**config.mk**
```make
export PLATFORM = asap7
export DESIGN_NAME = icon_fetch_unit
export DESIGN_NICKNAME = d
export VERILOG_FILES = /design/src/rtl/icon_fetch_unit.sv
export SDC_FILE = /design/constraint.sdc
export NUM_CORES = 1
export LEC_CHECK = 0
export BUFFER_PORTS_ARGS = -buffer_cell BUFx2_ASAP7_75t_R
export CAP_MARGIN = 20
export CORE_MARGIN = 1.5
export CORE_UTILIZATION = 45
export CORNER = BC
export CTS_CLUSTER_DIAMETER = 5
export DETAILED_ROUTE_END_ITERATION = 16
export PLACE_DENSITY = 0.72
export RECOVER_POWER = 50
export SYNTH_ARGS = -nofsm -noshare
export SYNTH_HDL_FRONTEND = slang
export SYNTH_SLANG_ARGS = --single-unit
```
**constraint.sdc**
```tcl
# times in ps, capacitances in fF
create_clock -name clk -period 223 [get_ports clk]
set_input_delay 44.6 -clock clk [delete_from_list [all_inputs] [get_ports clk]]
set_output_delay 44.6 -clock clk [all_outputs]
set_load 2 [all_outputs]
```
**src/rtl/icon_fetch_unit.sv**
```systemverilog
// icon_fetch_unit: queues foreign operand fetch requests, reads each operand
// from the producer TX buffer and writes it into the consumer RX buffer,
// strictly in acceptance order.
module icon_fetch_unit #(
    parameter int unsigned ADDR_WIDTH = 8,
    parameter int unsigned DATA_WIDTH = 32,
    parameter int unsigned FIFO_DEPTH = 4
) (
    input  logic                              clk,
    input  logic                              reset,
    input  logic [ADDR_WIDTH-1:0]             req_addr,
    input  logic                              req_valid,
    output logic                              req_ready,
    output logic [ADDR_WIDTH-1:0]             src_raddr,
    output logic                              src_rready,
    input  logic [DATA_WIDTH-1:0]             src_rdata,
    input  logic                              src_rvalid,
    output logic [ADDR_WIDTH-1:0]             dst_waddr,
    output logic [DATA_WIDTH-1:0]             dst_wdata,
    output logic                              dst_wvalid,
    input  logic                              dst_wready,
    output logic [$clog2(FIFO_DEPTH)+1:0]     pending
);

    localparam int unsigned PTR_W  = $clog2(FIFO_DEPTH);
    localparam int unsigned CNT_W  = PTR_W + 1;
    localparam int unsigned PEND_W = PTR_W + 2;

    typedef enum logic [1:0] {
        IDLE  = 2'd0,
        READ  = 2'd1,
        WRITE = 2'd2
    } state_t;

    state_t                  state;
    state_t                  next_state;
    logic [ADDR_WIDTH-1:0]   mem [FIFO_DEPTH];
    logic [CNT_W-1:0]        wr_ptr;
    logic [CNT_W-1:0]        rd_ptr;
    logic [CNT_W-1:0]        count;
    logic                    full;
    logic                    empty;
    logic                    push;
    logic                    pop;
    logic [ADDR_WIDTH-1:0]   head;
    logic [ADDR_WIDTH-1:0]   addr_q;
    logic [DATA_WIDTH-1:0]   data_q;

    // Queue status; the extra pointer bit distinguishes full from empty
    assign empty = (wr_ptr == rd_ptr);
    assign full  = (wr_ptr[PTR_W] != rd_ptr[PTR_W]) &&
                   (wr_ptr[PTR_W-1:0] == rd_ptr[PTR_W-1:0]);
    assign count = wr_ptr - rd_ptr;
    assign head  = mem[rd_ptr[PTR_W-1:0]];

    // A full queue refuses a push even when a pop happens in the same cycle
    assign req_ready = ~full & ~reset;
    assign push      = req_valid & req_ready;

    // Queue storage; contents need no reset since the pointers gate validity
    always_ff @(posedge clk) begin
        if (push) begin
            mem[wr_ptr[PTR_W-1:0]] <= req_addr;
        end
    end

    // Queue pointers, wrapping modulo FIFO_DEPTH with a wrap bit
    always_ff @(posedge clk) begin
        if (reset) begin
            wr_ptr <= '0;
            rd_ptr <= '0;
        end else begin
            if (push) begin
                wr_ptr <= wr_ptr + CNT_W'(1);
            end
            if (pop) begin
                rd_ptr <= rd_ptr + CNT_W'(1);
            end
        end
    end

    // FSM state register
    always_ff @(posedge clk) begin
        if (reset) begin
            state <= IDLE;
        end else begin
            state <= next_state;
        end
    end

    // FSM next-state and queue pop decision
    always_comb begin
        next_state = state;
        pop        = 1'b0;
        case (state)
            IDLE: begin
                if (!empty) begin
                    pop        = 1'b1;
                    next_state = READ;
                end
            end
            READ: begin
                if (src_rvalid) begin
                    next_state = WRITE;
                end
            end
            WRITE: begin
                if (dst_wready) begin
                    if (!empty) begin
                        pop        = 1'b1;
                        next_state = READ;
                    end else begin
                        next_state = IDLE;
                    end
                end
            end
            default: begin
                next_state = IDLE;
            end
        endcase
    end

    // Address of the in-flight fetch, loaded from the queue head on pop
    always_ff @(posedge clk) begin
        if (reset) begin
            addr_q <= '0;
        end else if (pop) begin
            addr_q <= head;
        end
    end

    // Operand captured on a producer hit; read data is ignored outside READ
    always_ff @(posedge clk) begin
        if (reset) begin
            data_q <= '0;
        end else if ((state == READ) && src_rvalid) begin
            data_q <= src_rdata;
        end
    end

    // Bus outputs decoded from state, forced idle while reset is asserted
    assign src_rready = (state == READ) & ~reset;
    assign src_raddr  = src_rready ? addr_q : '0;
    assign dst_wvalid = (state == WRITE) & ~reset;
    assign dst_waddr  = dst_wvalid ? addr_q : '0;
    assign dst_wdata  = dst_wvalid ? data_q : '0;
    assign pending    = reset ? '0 : (PEND_W'(count) + PEND_W'(state != IDLE));

endmodule

```
# Word-level counts from Yosys, hierarchy flattened
# Memories as Yosys holds them, arrays and structs flattened. A register that Yosys moved wholly into a read port is not among the register bits.
# Index checks and enable logic that the tools add are counted.
# totals
in_bits	45
output_inout_bits	55
elab_cells	42
n_memories	1
regBits	40
mem_bits_rw	32
# memory_table
memory	depth	width	rd	rd_clocked_by_memory_dff	write_ports	line_no	text
mem	4	8	1	1	1	37	logic [ADDR_WIDTH-1:0] mem [FIFO_DEPTH];
# op_classes
bitwise	6
reduce_logical	5
add_sub_neg	4
eq_ne	8
muxes	14
# op_table
cell	n
32-bit 2-to-1 mux	1
8-bit 2-to-1 mux	2
3-bit by 1-bit adder with 3-bit output, second input constant	2
2-bit 2-to-1 mux	3
2-bit != test, second input constant	3
2-bit one-hot mux with 3 select lines	1
1-bit 2-to-1 mux	5
3-bit by 1-bit adder with 4-bit output	1
1-bit bitwise AND	4
4-bit 2-to-1 mux	1
3-bit equality test	1
3-bit AND reduction	1
3-bit subtractor	1
2-bit by 1-bit equality test with 1-bit output, second input constant	1
2-bit equality test	1
2-bit equality test, second input constant	1
1-bit logical AND	2
2-bit zero test	1
1-bit NOT	2
1-bit one-hot mux with 2 select lines	1
2-bit nonzero test	1
1-bit != test	1

# Depth between registers and ports, before layout
# Gate-level depths: netlist of run 1.
# depth
depth_word	7
ltp_mapped	6
mapped_depth_nobuf	6

# Worst setup path before layout of run 1
# No wires, ideal clock.
# synth_timing
path_type	reg-to-output
start	register rd_ptr[0]
end	output pending[2]
path_stages_with_launch	7
path_slack_ps	-15.9
required_ps	178.4
path_buffers	0
arrival_ps	194.3
path_cell_list	DFFHQNx1 > INVx1 > NAND2x1 > FAx1 > OR3x1 > XNOR2x1 > AND2x2
# synth_between
elab_chain_cells	3
# synth_lines
element	line_no	text
start: declaration	39	logic [CNT_W-1:0] rd_ptr;
start signal: assignment	77	rd_ptr <= rd_ptr + CNT_W'(1);
3-bit subtractor	53	assign count = wr_ptr - rd_ptr;
3-bit by 1-bit adder with 4-bit output	147	assign pending = reset ? '0 : (PEND_W'(count) + PEND_W'(state != IDLE));
4-bit 2-to-1 mux	147	
end: declaration	22	output logic [$clog2(FIFO_DEPTH)+1:0] pending
# Every way passes these cells.

# Worst setup path in the final report of run 1
# layout_timing
start	register rd_ptr[0]
end	output pending[0]
# The elaborated chain is that of the path after synthesis.

==> results of run 1 <==
[logic make-up (layout without fill, tap and decap cells)]
| group | Yosys count | after routing | synth area share |
|---|---|---|---|
| and+or+nand+nor | 183 | 183 | 0.293 |
| AOI/OAI and AO/OA | 95 | 95 | 0.183 |
| DFF | 80 | 80 | 0.413 |
| buffers and inverters | 79 | 187 | 0.0873 |
| xor gates and xnor gates | 7 | 7 | 0.0201 |
| adders and majority gates | 1 | 1 | 0.00362 |
[registers in the layout, summed over array words and instances (netlist names)]
name / cells
data_q: 32
mem: 32
addr_q: 8
rd_ptr: 3
wr_ptr: 3
state: 2
[how the worst min path moves through the flow]
stage / start / endpoint / slack (ps)
2_1_floorplan: reset / state[1] / 39
3_3_place_gp: mem[2][5] / mem[2][5] / 44
3_5_place_dp: mem[2][4] / mem[2][4] / 44
4_1_cts: reset / state[1] / 9
5_1_grt: reset / state[1] / 7
6_report: reset / state[1] / 10
[routing by layer]
metal  vias up  GRT usage
M3         231      0.137
M4          59     0.0221
M7           -          0
M5           0     0.0331
M6           0          0
M2        2226      0.173
M1        1678          -
[area by class of cell]
cell class | count | area (µm²)
Fill cell | 635 | 52.6
Multi-Input combinational cell | 286 | 30.4
Sequential cell | 80 | 23.4
Timing Repair Buffer | 127 | 11.3
Tap cell | 82 | 2.39
Inverter | 44 | 1.97
Clock buffer | 13 | 1.46
Clock inverter | 3 | 0.277
[worst max-delay path: cells and delay by family (launching register included)]
kind          cells  cell delay (ps)
buf+inv           3               62
xor+xnor          2               56
flops             1               43
simple gates      1               14
[stage by stage]
| step | setup WS (ps) | cells | cell area [µm²] |
|---|---|---|---|
| after floorplan | -6.70 | 445 | 56.5 |
| after global routing | -55.5 | 635 | 71.1 |
| after CTS | -48.4 | 639 | 70.1 |
| after global placement | 4.51 | 609 | 64.9 |
| after detailed placement | 1.21 | 609 | 64.9 |
| final | -45.8 | 635 | 71.1 |
[what timing repair did]
item                                    4_1_cts  5_1_grt
hold buffers                                  0        0
pin swaps                                     3        1
resized for setup                            83       42
endpoints found under the setup margin       55       55
cloned                                        4        0
setup buffers                                10        1
[cell usage in the layout, fill, tap and decap left out, types with 2 or more instances in the layout]
cell	synthesis	final
NOR2x2	1	38
BUFx4f	2	2
AND2x2	4	4
AND4x1	4	4
XOR2x2	2	2
OR3x1	22	20
DFFHQNx1	80	78
INVx2	0	3
OA21x2	9	9
BUFx6f	4	16
NOR2x1	50	13
BUFx2	24	54
NAND2x2	3	3
AND3x1	36	37
NAND2x1	58	58
XNOR2x2	4	4
OA211x2	50	50
INVx5	0	2
DFFHQNx2	0	2
AO21x1	26	26
OAI21x1	5	5
BUFx4	0	9
INVx1	44	41
OR3x2	1	3
BUFx3	5	58
AOI21x1	2	2
[report_power, final]
| part | switching [µW] | internal, µW | leakage [µW] |
|---|---|---|---|
| combinational | 413 | 447 | 0.0316 |
| clock | 198 | 163 | 0.00134 |
| sequential | 128 | 798 | 0.0129 |
| total | 739 | 1410 | 0.0459 |
==> results by group, run 1 <==
Synth
  • Most frequent cell after synthesis: DFFHQNx1
  • Area of the mapped netlist: 56.5 µm²
  • Top-area cell type share of the netlist area: 0.413
  • Synth area leader: DFFHQNx1
  • Post-synth top flop: DFFHQNx1
  • YS warnings: 1
  • Synth top area cells: DFFHQNx1, OA211x2, NAND2x1
  • #FFs+latches synth: 80
  • Mapped Nets: about 490
  • Most frequent cells after synthesis: DFFHQNx1, NAND2x1, NOR2x1, OA211x2, INVx1
  • Distinct cells, synth: 31
  • Mean post-synth cell area: ~0.13 µm²
  • Async SR Flop Fraction: 0
  • Post-synthesis sequential area ratio: 0.413
  • Synthesized netlist cell count: around 450

Floorplanning
  • IO Pins: 100
  • Placement row count: 41
  • Die span in x: 14.2 µm
  • Die area: about 200 µm²
  • Initial Util: 0.456
  • Chip Height: 14.2 µm
  • Core ar.: about 120 µm²

Setup path
  • Worst path arrival time: 224 ps
  • Worst r2r path cells: 6
  • Crit path cell chain: BUFx3 -> XNOR2x2 -> BUFx2 -> XOR2x2 -> AND2x2 -> BUFx2
  • Reg2Reg Setup Slack: about 1.2 ps
  • CP startpoint kind: flip-flop
  • Reg-to-Reg Start: rd_ptr[0]
  • Reg2reg end: wr_ptr[2]
  • Critical Path Max Stage Delay: between 40 and 50 ps
  • Worst Path Required: ~180 ps
  • Worst setup EP type: output pin
  • CP Max Fanout: 13
  • End point of the critical path: pending[0]
  • CP max stage cell: DFFHQNx1
  • Crit Path Class: reg2out
  • CP most frequent cell: BUFx2
  • Worst Setup SP: rd_ptr[0]

Route
  • # DRC: 0
  • Vias per std cell: between 6 and 7
  • Final Routed Wirelength: roughly 1.2 mm
  • M4 Wirelength: approximately 100 µm
  • DR vias: roughly 4.2k
  • WL/cell: about 1.9 µm
  • Highest Signal Layer: M5
  • First drt pass iteration count: 3
  • Wire length on M3: roughly 560 µm
  • Post-route antenna net violation count: 0
  • M2 wire length: just over 500 µm
  • Starting DRT DRC Count: 65

Global route
  • Largest net degree at the start of global routing: 39
  • First-pass GRT wire length: between 1.5 and 2 mm
  • GRT Overall Usage: 0.0741
  • Vias in the first global route: 3942
  • Grt ovf: 0

Worst hold path
  • Worst min path class: in2reg
  • Hold-critical path depth: 2

STA
  • Minimum clock period after layout: roughly 270 ps
  • Relative slew slack: 0.707
  • Worst slew pin tran: ~94 ps
  • Min Hold Slack: 9.88 ps
  • Setup_tns: -656 ps
  • Final hold vios: 0
  • Setup ws final: -45.8 ps
  • Final Setup Violations: 55
  • Max Transition Viols Final: 0
  • RSZ-0062 raised after global routing: yes
  • Period Utilization, post-route: 1.21
  • Fmax: 3.72 GHz
  • Final setup skew: 3.51 ps

Clocking
  • Root Buffer: BUFx4
  • Clk sinks: 80
  • Clock Path Buffers: 2
  • Clock latency on the worst-skew pair: 49 ps
  • Htree depth: 3
  • Clk pin slew, worst setup/hold paths: ~19 ps
  • Total CTS buffers: 9
  • CTS tree: done

Pwr
  • PnR Total Power: 2150 µW
  • Pleak: ~0.046 µW
  • Max IR drop VDD: around 11000 µV
  • Pwr Density: about 30000 nW/µm²

Status
  • Failing checks: setup timing
  • Run status: finished with violations

Layout
  • Share of post-route cells with drive strength above 1: 0.479
  • N_diodes: 0
  • Final Util: 0.575
  • Net count, final: between 500 and 600
  • Syn-to-layout area delta: 25.9%

Place
  • IO buf count: just under 100
  • Hpwl dp: roughly 870 µm
  • Final Wtd Congestion: approximately 0.52

Run
  • Number of max-cap violations: 0
No activity file was read; power rests on OpenSTA's default activity.
==> inputs of run 2 (changes only) <==
==> constraint.sdc (replaced) <==
# times in ps, capacitances in fF
create_clock -name clk -period 223 [get_ports clk]
set_input_delay 44.6 -clock clk [delete_from_list [all_inputs] [get_ports clk]]
set_output_delay 44.6 -clock clk [all_outputs]
set_load 0.5 [all_outputs]
==> run 2 against run 1 <==
The run still ends with setup timing unresolved. Routed wire length rose by 0.89%. Utilization rose by 1.1 points. Final area rose by 1.9%. Via count rose by 1.8%. Die area did not move. Sequential power fell by 0.5%. Clock power rose by 52%. Hold slack improved by 0.40 ps. Highest routed layer unchanged.
==> results by group, run 2 (synthesized netlist as in run 1, its figures left out) <==
Global route
  • Vias in the first global route: 4014 (+1.8%)
  • GRT Overall Usage: 0.0755 (+0.00134)
  • Largest net degree at the start of global routing: 47 (+21%)
  • Grt ovf: 0 (unchanged)
  • First-pass GRT wire length: 1.94 mm (+2.4%)

Clocking
  • Clock latency on the worst-skew pair: 48 ps (about the same)
  • Clk pin slew, worst setup/hold paths: 19 ps (about the same)
  • Clk sinks: 80 (unchanged)
  • Htree depth: 3 (unchanged)
  • CTS tree: done
  • Root Buffer: BUFx4
  • Clock Path Buffers: 2 (unchanged)
  • Hold Buf Count CTS: 0 (unchanged)
  • Total CTS buffers: 9 (unchanged)

Route
  • Post-route antenna net violation count: 0 (unchanged)
  • # DRC: 0 (unchanged)
  • Vias per std cell: 6.67 (+1.0%)
  • Starting DRT DRC Count: 117 (+80%)
  • Final Routed Wirelength: 1.24 mm (+0.89%)
  • WL/cell: 1.94 µm (+0.11%)
  • First drt pass iteration count: 3 (unchanged)
  • DR vias: 4270 (+1.8%)

STA
  • Relative slew slack: 0.678 (-0.0290)
  • Final Setup Violations: 59 (+7.3%)
  • Setup_tns: -657 ps (-1.09 ps)
  • Minimum clock period after layout: 269 ps (+0.148 ps)
  • Setup ws final: -46.0 ps (-0.148 ps)
  • Final setup skew: 2.62 ps (-0.896 ps)
  • RSZ-0062 raised after global routing: yes
  • Final hold vios: 0 (unchanged)
  • Max Transition Viols Final: 0 (unchanged)
  • Fmax: 3.72 GHz (about the same)
  • Min Hold Slack: 10.3 ps (+0.398 ps)
  • Worst slew pin tran: 103 ps (+9.27 ps)
  • Period Utilization, post-route: 1.21 (about the same)

Floorplanning
  • Die area: 202 µm² (unchanged)
  • Initial Util: 0.456 (unchanged)
  • Die span in x: 14.2 µm (unchanged)
  • Placement row count: 41 (unchanged)
  • IO Pins: 100 (unchanged)
  • Core ar.: 124 µm² (unchanged)
  • Chip Height: 14.2 µm (unchanged)

Setup path
  • Worst Path Required: 178 ps (about the same)
  • Reg2Reg Setup Slack: -5 ps (-6 ps)
  • CP startpoint kind: flip-flop
  • Worst setup EP type: output pin
  • Worst path arrival time: 224 ps (about the same)
  • Crit Path Class: reg2out
  • CP Max Fanout: 2 (-11)

Place
  • IO buf count: 99 (unchanged)
  • Final Wtd Congestion: 0.510 (-2.6%)
  • Hpwl dp: 863 µm (-0.58%)

Status
  • Failing checks: setup timing
  • Run status: finished with violations

Layout
  • N_diodes: 0 (unchanged)
  • Syn-to-layout area delta: 28.3%
  • Share of post-route cells with drive strength above 1: 0.478 (-0.000710)
  • Net count, final: 599 (+0.84%)
  • Most frequent cells in the layout: DFFHQNx1, BUFx3, BUFx2
  • Final Util: 0.585 (+0.0110)
  • Most common cell after layout, fill and taps aside: DFFHQNx1

Pwr
  • Pleak: 0.0479 µW (+4.3%)
  • Max IR drop VDD: 14300 µV (+26%)
  • Pwr Density: 32300 nW/µm² (+7.1%)
  • PnR Total Power: 2340 µW (+9.1%)

Worst hold path
  • Worst min path class: in2reg

Run
  • Number of max-cap violations: 0 (unchanged)
==> run 2: path summary, 6_finish.rpt <==
path                  start         end  cells past startpoint
setup / recovery  rd_ptr[0]  pending[2]                      7
hold / removal        reset    state[1]                      2
setup reg to reg  rd_ptr[0]   mem[3][2]                      7
hold reg to reg   mem[2][6]   mem[2][6]                      2
==> run 2: power by group <==
group	switching [µW]	total, µW	internal, µW
registers	124	921	797
logic	409	874	465
clock network	197	548	351
==> run 2: metrics by stage <==
stage | instance area [µm²] | std cells | setup WS [ps]
final | 72.4 | 640 | -46.0
after floorplan | 56.5 | 445 | -4.36
after global routing | 72.4 | 640 | -56.8
after global placement | 64.9 | 609 | 7.13
after CTS | 71.3 | 639 | -45.8
after detailed placement | 64.9 | 609 | 5.29
==> run 2: routing by layer <==
metal | global-route usage | vias to the layer above | wire, µm
M7 | 0 | - | 0
M2 | 0.176 | 2262 | 506
M1 | - | 1689 | -
M5 | 0.0355 | 0 | 65
M6 | 0 | 0 | 0
M4 | 0.0190 | 61 | 114
M3 | 0.141 | 258 | 555
==> run 2: final cells by class <==
type	count	area (µm²)
Clock buffer	16	2.89
Fill cell	603	51.3
Inverter	44	1.98
Multi-Input combinational cell	286	30.2
Sequential cell	80	23.3
Tap cell	82	2.39
Timing Repair Buffer	132	11.6
==> run 2: worst max-delay path, stage by stage (launching register included) <==
cell,delay [ps]
DFFHQNx1,44
INVx2,8
NAND2x1,11
FAx1,40
OR3x1,30
XNOR2x1,17
AND2x2,14
BUFx3,12
==> run 2: what timing repair did <==
item	4_1_cts	5_1_grt
setup buffers	11	1
pin swaps	5	4
cloned	3	1
endpoints found under the setup margin	55	55
resized for setup	65	47
==> inputs of run 3 (changes only) <==
--- a/config.mk
+++ b/config.mk
@@ -10,6 +10,7 @@
 export CORE_MARGIN = 1.5
 export CORE_UTILIZATION = 45
 export CORNER = BC
+export CTS_BUF_LIST = BUFx4_ASAP7_75t_R
 export CTS_CLUSTER_DIAMETER = 5
 export DETAILED_ROUTE_END_ITERATION = 16
 export PLACE_DENSITY = 0.72
==> run 3 against run 2 <==
The run still ends with setup timing unresolved. Sequential power about the same. Final area fell by 2.0%. Largest power group unchanged. Cell count unchanged. Hold slack improved by 0.80 ps. Routed wire length decreased by 0.16%. Sequential cell count is the same. Combinational power about the same. Total power fell by 10%. Highest routed layer unchanged. Largest cell class unchanged. Maximum frequency is essentially flat. Die area unchanged. First-iteration DRC count up 11%. Clock-buffer cell count down 6.
==> results by group, run 3 (synthesized netlist as in run 1, its figures left out) <==
Status
  • Run status: finished with violations
  • Failing checks: setup timing

Route
  • # DRC: 0 (unchanged)
  • Post-route antenna net violation count: 0 (unchanged)
  • First drt pass iteration count: 3 (unchanged)
  • Vias per std cell: 6.59 (-1.2%)
  • WL/cell: 1.94 µm (-0.16%)
  • Final Routed Wirelength: 1.24 mm (-0.16%)
  • DR vias: 4220 (-1.2%)
  • Starting DRT DRC Count: 130 (+11%)

Pwr
  • Internal power: 1380 µW (-14%)
  • Max IR drop VDD: 13800 µV (-3.6%)
  • Switch Pwr: 727 µW (-0.39%)
  • Logic pwr share: 0.414 (+0.041)
  • Pwr Density: 29700 nW/µm² (-8.2%)
  • Seq pwr share: 0.436 (+0.043)
  • Net Sw Frac: 0.345 (+0.0332)
  • PnR Total Power: 2110 µW (-10%)
  • Pleak: 0.0464 µW (-3.1%)
  • Clock power share: 0.150 (-0.084)

Place
  • Final Wtd Congestion: 0.510 (unchanged)
  • DP Area: 64.9 µm² (unchanged)
  • IO buf count: 99 (unchanged)
  • Hpwl dp: 863 µm (unchanged)

STA
  • RSZ-0062 raised after global routing: yes
  • Final Setup Violations: 55 (-6.8%)
  • Period Utilization, post-route: 1.21 (about the same)
  • Final hold vios: 0 (unchanged)
  • Relative slew slack: 0.675 (-0.00305)
  • Fmax: 3.72 GHz (about the same)
  • Max Transition Viols Final: 0 (unchanged)
  • Setup ws final: -45.9 ps (+0.0793 ps)
  • Final setup skew: 2.85 ps (+0.235 ps)
  • Minimum clock period after layout: 269 ps (-0.0793 ps)
  • Worst slew pin tran: 104 ps (+0.977 ps)

Layout
  • N_diodes: 0 (unchanged)
  • Most frequent cells in the layout: DFFHQNx1, BUFx3, BUFx2
  • Syn-to-layout area delta: 25.8%
  • Most common cell after layout, fill and taps aside: DFFHQNx1
  • Net count, final: 599 (unchanged)
  • Area of the multi-input gates: 30.2 µm² (-0.19%)
  • Register area: 23.3 µm² (unchanged)
  • Fill cells: 613 (+1.7%)
  • Share of post-route cells with drive strength above 1: 0.477 (-0.00179)
  • Final Cell Area: 71.0 µm² (-2.0%)

Clocking
  • Clk sinks: 80 (unchanged)
  • CTS tree: done
  • Root Buffer: BUFx4
  • Hold Buf Count CTS: 0 (unchanged)
  • Clock latency on the worst-skew pair: 47 ps (about the same)
  • Clk pin slew, worst setup/hold paths: 19 ps (about the same)
  • Clock Path Buffers: 2 (unchanged)
  • Total CTS buffers: 9 (unchanged)
  • Htree depth: 3 (unchanged)

Setup path
  • Crit Path Class: reg2out
  • Reg-to-Reg Start: rd_ptr[0]
  • Reg2Reg Setup Slack: -7 ps (-2 ps)
  • Worst path arrival time: 224 ps (about the same)
  • CP Max Fanout: 2 (unchanged)
  • Worst r2r path cells: 7 (unchanged)
  • Reg2reg end: mem[3][5]
  • Worst Path Required: 178 ps (about the same)
  • Worst setup EP type: output pin
  • CP startpoint kind: flip-flop

Global route
  • First-pass GRT wire length: 1.89 mm (-2.4%)
  • GRT Overall Usage: 0.0733 (-0.00217)
  • Grt ovf: 0 (unchanged)
  • Vias in the first global route: 3942 (-1.8%)
  • Largest net degree at the start of global routing: 47 (unchanged)

Floorplanning
  • Core ar.: 124 µm² (unchanged)
  • Initial Util: 0.456 (unchanged)
  • Die span in x: 14.2 µm (unchanged)
  • Placement row count: 41 (unchanged)
  • Chip Height: 14.2 µm (unchanged)
  • Die area: 202 µm² (unchanged)
  • IO Pins: 100 (unchanged)

Worst hold path
  • Worst Hold End: state[1]
  • Worst min path class: in2reg
  • Hold_sp: reset
  • Hold-critical path depth: 2 (unchanged)

Run
  • Number of max-cap violations: 0 (unchanged)
==> run 3: how the worst max path moves through the flow <==
stage                    from    endpoint  slack, ps  cells past startpoint
floorplan           rd_ptr[0]  pending[2]         -4                      6
global placement    rd_ptr[0]  pending[2]          7                      7
detailed placement  rd_ptr[0]  pending[2]          5                      7
CTS                 rd_ptr[0]  pending[2]        -45                      7
global route        rd_ptr[0]  pending[2]        -55                      7
finish              rd_ptr[0]  pending[2]        -46                      7
==> run 3: stage by stage <==
stage	TNS, ps	hold WS [ps]	worst slack (ps)	cells	util
after detailed placement	0	44.3	5.29	609	0.524
after CTS	-406	9.54	-45.4	639	0.559
after floorplan	-4.36	39.3	-4.36	445	-
after global placement	0	44.2	7.13	609	0.524
final	-611	11.1	-45.9	640	0.574
after global routing	-1057	9.26	-55.4	640	0.574
==> run 3: worst max-delay path: stages (launching register included) <==
cell and delay [ps]:
DFFHQNx1 44, INVx2 9, NAND2x1 11, FAx1 40, OR3x1 30, XNOR2x1 17
AND2x2 14, BUFx3 12
==> run 3: routing by layer <==
layer	wire length (µm)	share of wire	global-route usage	up-vias
M1	-	-	-	1689
M2	503	0.41	0.174	2221
M3	555	0.45	0.134	252
M4	117	0.094	0.0195	58
M5	63	0.051	0.0329	0
M6	0	0	0	0
M7	0	0	0	-
==> run 3: power by group through the flow <==
stage | Combinational, µW | Clock [µW] | Sequential [µW]
6_report | 873 | 316 | 920
5_1_grt | 917 | 337 | 929
4_1_cts | 886 | 320 | 906
3_5_place_dp | 810 | 0 | 925
3_3_place_gp | 802 | 0 | 922
2_1_floorplan | 702 | 0 | 915
==> run 3: final cells by class <==
| cell class | instances | area share |
|---|---|---|
| Tap cell | 82 | 0.0337 |
| Timing Repair Buffer | 132 | 0.164 |
| Sequential cell | 80 | 0.329 |
| Clock inverter | 6 | 0.00616 |
| Multi-Input combinational cell | 286 | 0.425 |
| Inverter | 44 | 0.0279 |
| Clock buffer | 10 | 0.0144 |
==> run 3: timing repair <==
action,in CTS,in global routing
setup buffers,11,1
resized for setup,49,61
endpoints found under the setup margin,55,55
cloned,3,1
pin swaps,5,4
